<file path="config.mk">
export PLATFORM = ihp-sg13g2
export DESIGN_NAME = sirv_plic_target_core
export DESIGN_NICKNAME = d
export VERILOG_FILES = /design/src/rtl/sirv_plic_target_core.sv
export SDC_FILE = /design/constraint.sdc
export NUM_CORES = 1
export LEC_CHECK = 0
export BUFFER_PORTS_ARGS = -buffer_cell sg13g2_buf_2
export CELL_PAD_IN_SITES_DETAIL_PLACEMENT = 1
export CELL_PAD_IN_SITES_GLOBAL_PLACEMENT = 1
export CORE_MARGIN = 24
export CORE_UTILIZATION = 40
export CTS_CLUSTER_SIZE = 6
export DETAILED_ROUTE_END_ITERATION = 10
export PLACE_DENSITY_LB_ADDON = 0.1
export SLEW_MARGIN = 20
export SYNTH_ARGS = -nofsm -noshare
export SYNTH_HDL_FRONTEND = slang
export SYNTH_SLANG_ARGS = --single-unit
</file>
<file path="constraint.sdc">
create_clock -name clock -period 3.5 [get_ports clock]
set_input_delay 0.35 -clock clock [delete_from_list [all_inputs] [get_ports clock]]
set_output_delay 0.35 -clock clock [all_outputs]
set_load 0.05 [all_outputs]
</file>
<file path="src/rtl/sirv_plic_target_core.sv">
// sirv_plic_target_core
// PLIC-side endpoint for the level-gateway handshake. Each gateway presents
// io_gw_valid. The core latches it as pending, answers with io_gw_ready
// (low while pending), and later pulses io_gw_complete when the hart
// completes that source.
// Pending, enabled sources whose priority is above the threshold are
// arbitrated: the highest priority wins and ties go to the lowest ID. The
// winner is registered every cycle. That registered winner drives io_irq
// and io_claim_id.
//
// Ports:
//   clock, reset        rising-edge clock, synchronous active-high reset
//   io_gw_valid         per-source interrupt request from the gateways
//   io_gw_ready         per-source ready back to the gateways (~pending)
//   io_gw_complete      registered one-cycle completion pulse per source
//   io_irq              registered interrupt request to the hart
//   io_claim_rd         claim strobe; io_claim_id is the claimed ID
//   io_claim_id         registered best ID, 0 when nothing is eligible
//   io_complete_valid   completion strobe
//   io_complete_id      ID being completed
//   io_cfg_we/addr/wdata  config write port:
//                         0 = threshold, 1..NUM_SRC = priority,
//                         NUM_SRC+1 = enable bitmap
//   io_cfg_rdata        combinational config read, zero-extended

module sirv_plic_target_core #(
   parameter int NUM_SRC = 8,
   parameter int ID_W    = 4,
   parameter int PRIO_W  = 3,
   parameter int CFG_AW  = 6
) (
   input  logic              clock,
   input  logic              reset,
   input  logic [NUM_SRC-1:0] io_gw_valid,
   output logic [NUM_SRC-1:0] io_gw_ready,
   output logic [NUM_SRC-1:0] io_gw_complete,
   output logic              io_irq,
   input  logic              io_claim_rd,
   output logic [ID_W-1:0]   io_claim_id,
   input  logic              io_complete_valid,
   input  logic [ID_W-1:0]   io_complete_id,
   input  logic              io_cfg_we,
   input  logic [CFG_AW-1:0] io_cfg_addr,
   input  logic [31:0]       io_cfg_wdata,
   output logic [31:0]       io_cfg_rdata
);

   logic [NUM_SRC-1:0] pending_q, pending_d;
   logic [NUM_SRC-1:0] enable_q, enable_d;
   logic [PRIO_W-1:0]  prio_q [NUM_SRC];
   logic [PRIO_W-1:0]  prio_d [NUM_SRC];
   logic [PRIO_W-1:0]  threshold_q, threshold_d;
   logic [ID_W-1:0]    best_id_q, best_id_d;
   logic [PRIO_W-1:0]  best_prio_q, best_prio_d;
   logic               irq_q, irq_d;
   logic [NUM_SRC-1:0] gw_complete_q, gw_complete_d;

   logic               claim_fire;
   logic [NUM_SRC-1:0] claim_mask;
   logic [NUM_SRC-1:0] eligible;
   logic               win_found;

   // best_prio_q is kept for visibility of the arbitration result.
   // Only the low bits of the config write data are meaningful.
   logic unused_ok;
   assign unused_ok = ^{io_cfg_wdata, best_prio_q};

   assign io_gw_ready    = ~pending_q;
   assign io_gw_complete = gw_complete_q;
   assign io_irq         = irq_q;
   assign io_claim_id    = best_id_q;

   // Claim takes the registered winner. The claimed source is masked out of
   // this edge's arbitration, so the winner registered at the same edge can
   // never present the just-claimed ID a second time.
   always_comb begin
      claim_fire = io_claim_rd && (best_id_q != '0);
      claim_mask = '0;
      for (int i = 0; i < NUM_SRC; i++) begin
         if (claim_fire && (best_id_q == ID_W'(i + 1))) begin
            claim_mask[i] = 1'b1;
         end
      end
   end

   // Pending capture and clear. A handshake only completes while ready
   // (~pending) is high, so a source being claimed cannot be recaptured at
   // the same edge. The gateway re-presents it one cycle later.
   always_comb begin
      pending_d = (pending_q & ~claim_mask) | (io_gw_valid & ~pending_q);
   end

   // Arbitration over eligible sources. The strict '>' keeps the earliest
   // (lowest ID) source on a priority tie. Priority 0 can never exceed the
   // threshold, so a zero priority is never eligible.
   always_comb begin
      best_id_d   = '0;
      best_prio_d = '0;
      win_found   = 1'b0;
      eligible    = '0;
      for (int i = 0; i < NUM_SRC; i++) begin
         eligible[i] = pending_q[i] && enable_q[i] && !claim_mask[i] &&
                       (prio_q[i] > threshold_q);
         if (eligible[i] && (!win_found || (prio_q[i] > best_prio_d))) begin
            win_found   = 1'b1;
            best_id_d   = ID_W'(i + 1);
            best_prio_d = prio_q[i];
         end
      end
      irq_d = win_found;
   end

   // Completion pulse decode. IDs outside 1..NUM_SRC match no bit and are
   // therefore ignored.
   always_comb begin
      gw_complete_d = '0;
      for (int i = 0; i < NUM_SRC; i++) begin
         if (io_complete_valid && (io_complete_id == ID_W'(i + 1))) begin
            gw_complete_d[i] = 1'b1;
         end
      end
   end

   // Config write decode. Values are truncated to the field widths, and
   // writes to unmapped addresses fall through with no effect.
   always_comb begin
      threshold_d = threshold_q;
      enable_d    = enable_q;
      for (int i = 0; i < NUM_SRC; i++) begin
         prio_d[i] = prio_q[i];
      end
      if (io_cfg_we) begin
         if (io_cfg_addr == CFG_AW'(0)) begin
            threshold_d = io_cfg_wdata[PRIO_W-1:0];
         end
         if (io_cfg_addr == CFG_AW'(NUM_SRC + 1)) begin
            enable_d = io_cfg_wdata[NUM_SRC-1:0];
         end
         for (int i = 0; i < NUM_SRC; i++) begin
            if (io_cfg_addr == CFG_AW'(i + 1)) begin
               prio_d[i] = io_cfg_wdata[PRIO_W-1:0];
            end
         end
      end
   end

   // Config read mux. It is zero-extended, and unmapped addresses read 0.
   always_comb begin
      io_cfg_rdata = '0;
      if (io_cfg_addr == CFG_AW'(0)) begin
         io_cfg_rdata = 32'(threshold_q);
      end
      if (io_cfg_addr == CFG_AW'(NUM_SRC + 1)) begin
         io_cfg_rdata = 32'(enable_q);
      end
      for (int i = 0; i < NUM_SRC; i++) begin
         if (io_cfg_addr == CFG_AW'(i + 1)) begin
            io_cfg_rdata = 32'(prio_q[i]);
         end
      end
   end

   // State registers. Reset clears everything on this side only. The
   // gateways hold their own in-flight state and need the same reset.
   always_ff @(posedge clock) begin
      if (reset) begin
         pending_q     <= '0;
         enable_q      <= '0;
         threshold_q   <= '0;
         best_id_q     <= '0;
         best_prio_q   <= '0;
         irq_q         <= 1'b0;
         gw_complete_q <= '0;
         for (int i = 0; i < NUM_SRC; i++) begin
            prio_q[i] <= '0;
         end
      end else begin
         pending_q     <= pending_d;
         enable_q      <= enable_d;
         threshold_q   <= threshold_d;
         best_id_q     <= best_id_d;
         best_prio_q   <= best_prio_d;
         irq_q         <= irq_d;
         gw_complete_q <= gw_complete_d;
         for (int i = 0; i < NUM_SRC; i++) begin
            prio_q[i] <= prio_d[i];
         end
      end
   end

endmodule

</file>
==> qor.yml <==
arrival_ns: 3.27
crit_required_ns: 3.57
synth_cells: 605
cts.clk_slew.worst_paths_ns: 0.03
routedWlPerCell_um: 29.33
critical_path.max_fanout: 6
drv_slew: 0
syn_avg_cell_area_um2: 13.02
dpl.hpwl_um: 17530
io_buffers: 59
ys_warn_count: 1
fin_skew_ns: 0.003023
cts_sinks: 56
holdBufCountCts: 0
crit_top_cell: "a221oi_1"
gr-total-overflow: 0
syn_area_um2: 7878
die_h_um: 188.3
path_buf_inv: 2
ios: 108
hold_ws_ns: 0.3212
tap_cells: 0
fin_tns_setup_ns: 0
crit_path_start_kind: "register"
clk_latency_ns: 0.18
diodes: 0
wl_um: 21150
critPathCaptureType: "register"
drv_fanout: 0
grtUsageTotal: 0.07882
fillCellCount: 1483
finalSetupViolCount: 0
crit_family: "compound AO/OA/AOI/OAI gates"
drtAntennaViolNets: 0
drtIter0Drc: 279
rsz0062_at_grt: "false"
stdcell_area_um2: 8727
initial_utilization: 0.4131
fmax_mhz: 312.4
vias: 4457
period_share: 0.9146
ys_ff_latch: 56
drc: 0
critPathMaxStageDelay_ns: 0.26
hp-class: "register to register"
htreeDepth: 3
drive_above_1_share: 0.1221
fp.dieArea_um2: 35470
hold_violations: 0
ys_types: 41
outcome: "complete, no violations"
slew_headroom: 0.7880
cts-root-buf: "buf_8"
cts_tree: "done"
worstMarginPinSlew_ns: 0.5315
finalPower_mw: 1.333
layout_setup_ws_ns: 0.2989
grt_max_degree: 9
die_w_um: 188.3
irDropWorstVdd_v: 0.003009
dpl_worst_slack_ns: 0.1333
vias_per_cell: 6.182
place_congestion: 0.5270
cts_made_buffers: 9
power.density_nw_per_um2: 152.8
drt-pass1-iter-count: 4
critPathKind: "register to register"
ys_seq_area_frac: 0.3483
place_area_um2: 8493
p_leak_nw: 598.3
drv_cap: 0
antenna_found_initial: 0
layout_min_cycle_time_ns: 3.201
num_rows: 36
area_growth_pct: 10.78
layout.nets: 778
grt_pass1_wl_um: 32230
core_um2: 19070
cp_cell_sequence: "nor2b_1 > a221oi_1 > nor3_2 > a221oi_1 > buf_2 > a22oi_1 > a221oi_1 > mux2_2 > o21ai_1 > nand3_1 > a221oi_1 > buf_1 > o21ai_1 > a21o_1 > a221oi_1 > a221oi_1 > and3_2 > nor2b_2"
grt_pass1_vias: 4595
clock_path_buffers: 2
worst_path_max_delay_cell: "mux2_2"
[flip-flops by register name, indices dropped and copies added (netlist names)]
register        flops
prio_q             24
enable_q            8
io_gw_complete      8
pending_q           8
io_claim_id         4
threshold_q         3
io_irq              1
[what timing repair did]
| action | in CTS | in global routing |
|---|---|---|
| gates resized for setup | 0 | 0 |
| setup buffers | 0 | 3 |
| endpoints found under the setup margin | 0 | 3 |
[cell usage after synthesis (all sizes together)]
master       instances  share of area
nand2               91          0.085
or4                  1         0.0018
or2                  6         0.0074
dlygate4sd1          1         0.0018
nand3               43          0.050
nor4                 2         0.0028
buf                 65          0.091
o21ai               30          0.035
a21oi               68          0.080
a221oi              24          0.044
tielo                1        0.00092
or3                  5         0.0085
and2                18          0.021
dfrbpq              56           0.35
nand2b              19          0.022
nor2                43          0.040
and3                 5         0.0081
inv                 34          0.025
nand3b               3         0.0048
nor3                18          0.022
mux2                 3         0.0074
and4                 3         0.0055
a22oi               21          0.029
tiehi                1        0.00092
a21o                11          0.018
nand4               11          0.015
nor2b               22          0.027
[power breakdown]
part | internal, mW | switching [mW]
sequential | 0.875 | 0.00585
clock | 0.189 | 0.160
combinational | 0.0237 | 0.0789
[worst paths after layout]
path,startpoint,endpoint,slack (ns),cells after the start
setup / recovery,prio_q[0][3],io_claim_id[3],0.30,18
hold / removal,pending_q[4],pending_q[4],0.32,2
hold reg to reg,pending_q[4],pending_q[4],0.32,2
setup reg to reg,prio_q[0][3],io_claim_id[3],0.30,18
[final cells by class]
type / instances / area, um^2 / area share
Tie cell: 80 / 580.6 / 0.06653
Inverter: 34 / 199.6 / 0.02287
Sequential cell: 56 / 2743 / 0.3143
Multi-Input combinational cell: 447 / 4191 / 0.4802
Timing Repair Buffer: 95 / 800.2 / 0.09168
Clock buffer: 9 / 212.3 / 0.02432
[cells in the final DEF, fill, tap and decap left out, types with 3 or more instances in the layout]
master / Yosys / routed
a21o_1: 11 / 11
a21oi_1: 66 / 66
a221oi_1: 24 / 24
a22oi_1: 21 / 21
and2_1: 18 / 18
and3_1: 4 / 4
and4_1: 3 / 3
buf_1: 48 / 34
buf_2: 1 / 61
buf_8: 7 / 9
dfrbpq_1: 56 / 56
inv_1: 32 / 32
nand2_1: 89 / 89
nand2b_1: 19 / 19
nand3_1: 43 / 43
nand3b_1: 3 / 3
nand4_1: 11 / 11
nor2_1: 43 / 43
nor2b_1: 18 / 18
nor2b_2: 4 / 4
nor3_1: 17 / 17
o21ai_1: 30 / 30
or2_1: 4 / 4
or3_1: 3 / 3
tiehi: 1 / 56
tielo: 1 / 24
[logic make-up after synthesis]
group / after synthesis / synth area share
flip-flops: 56 / 0.3483
other: 2 / 0.001843
multiplexers: 3 / 0.007371
buffers and inverters: 100 / 0.1179
AO/OA/AOI/OAI: 154 / 0.2051
AND/OR/NAND/NOR: 290 / 0.3195
[metrics by stage]
stage,utilization,instances
finish,0.4576,721
floorplan,-,683
detailed placement,0.4453,709
global route,0.4576,721
CTS,0.4564,718
global placement,0.4453,709
[layer usage]
layer   global-route usage  up-vias  routed length (um)
Metal1                   -     2278                   -
Metal4                   0        4                 609
Metal2              0.2057     2074               11480
Metal3              0.1193      101                8950
Metal5                   0        -                 100
[worst min-delay path, delay by kind of cell, from the launching register on]
kind | cells | cell delay (ns)
AOI/OAI and AO/OA | 1 | 0.05
and+or+nand+nor | 1 | 0.04
DFF | 1 | 0.19
Note: power is estimated with default switching activity, not from simulation.
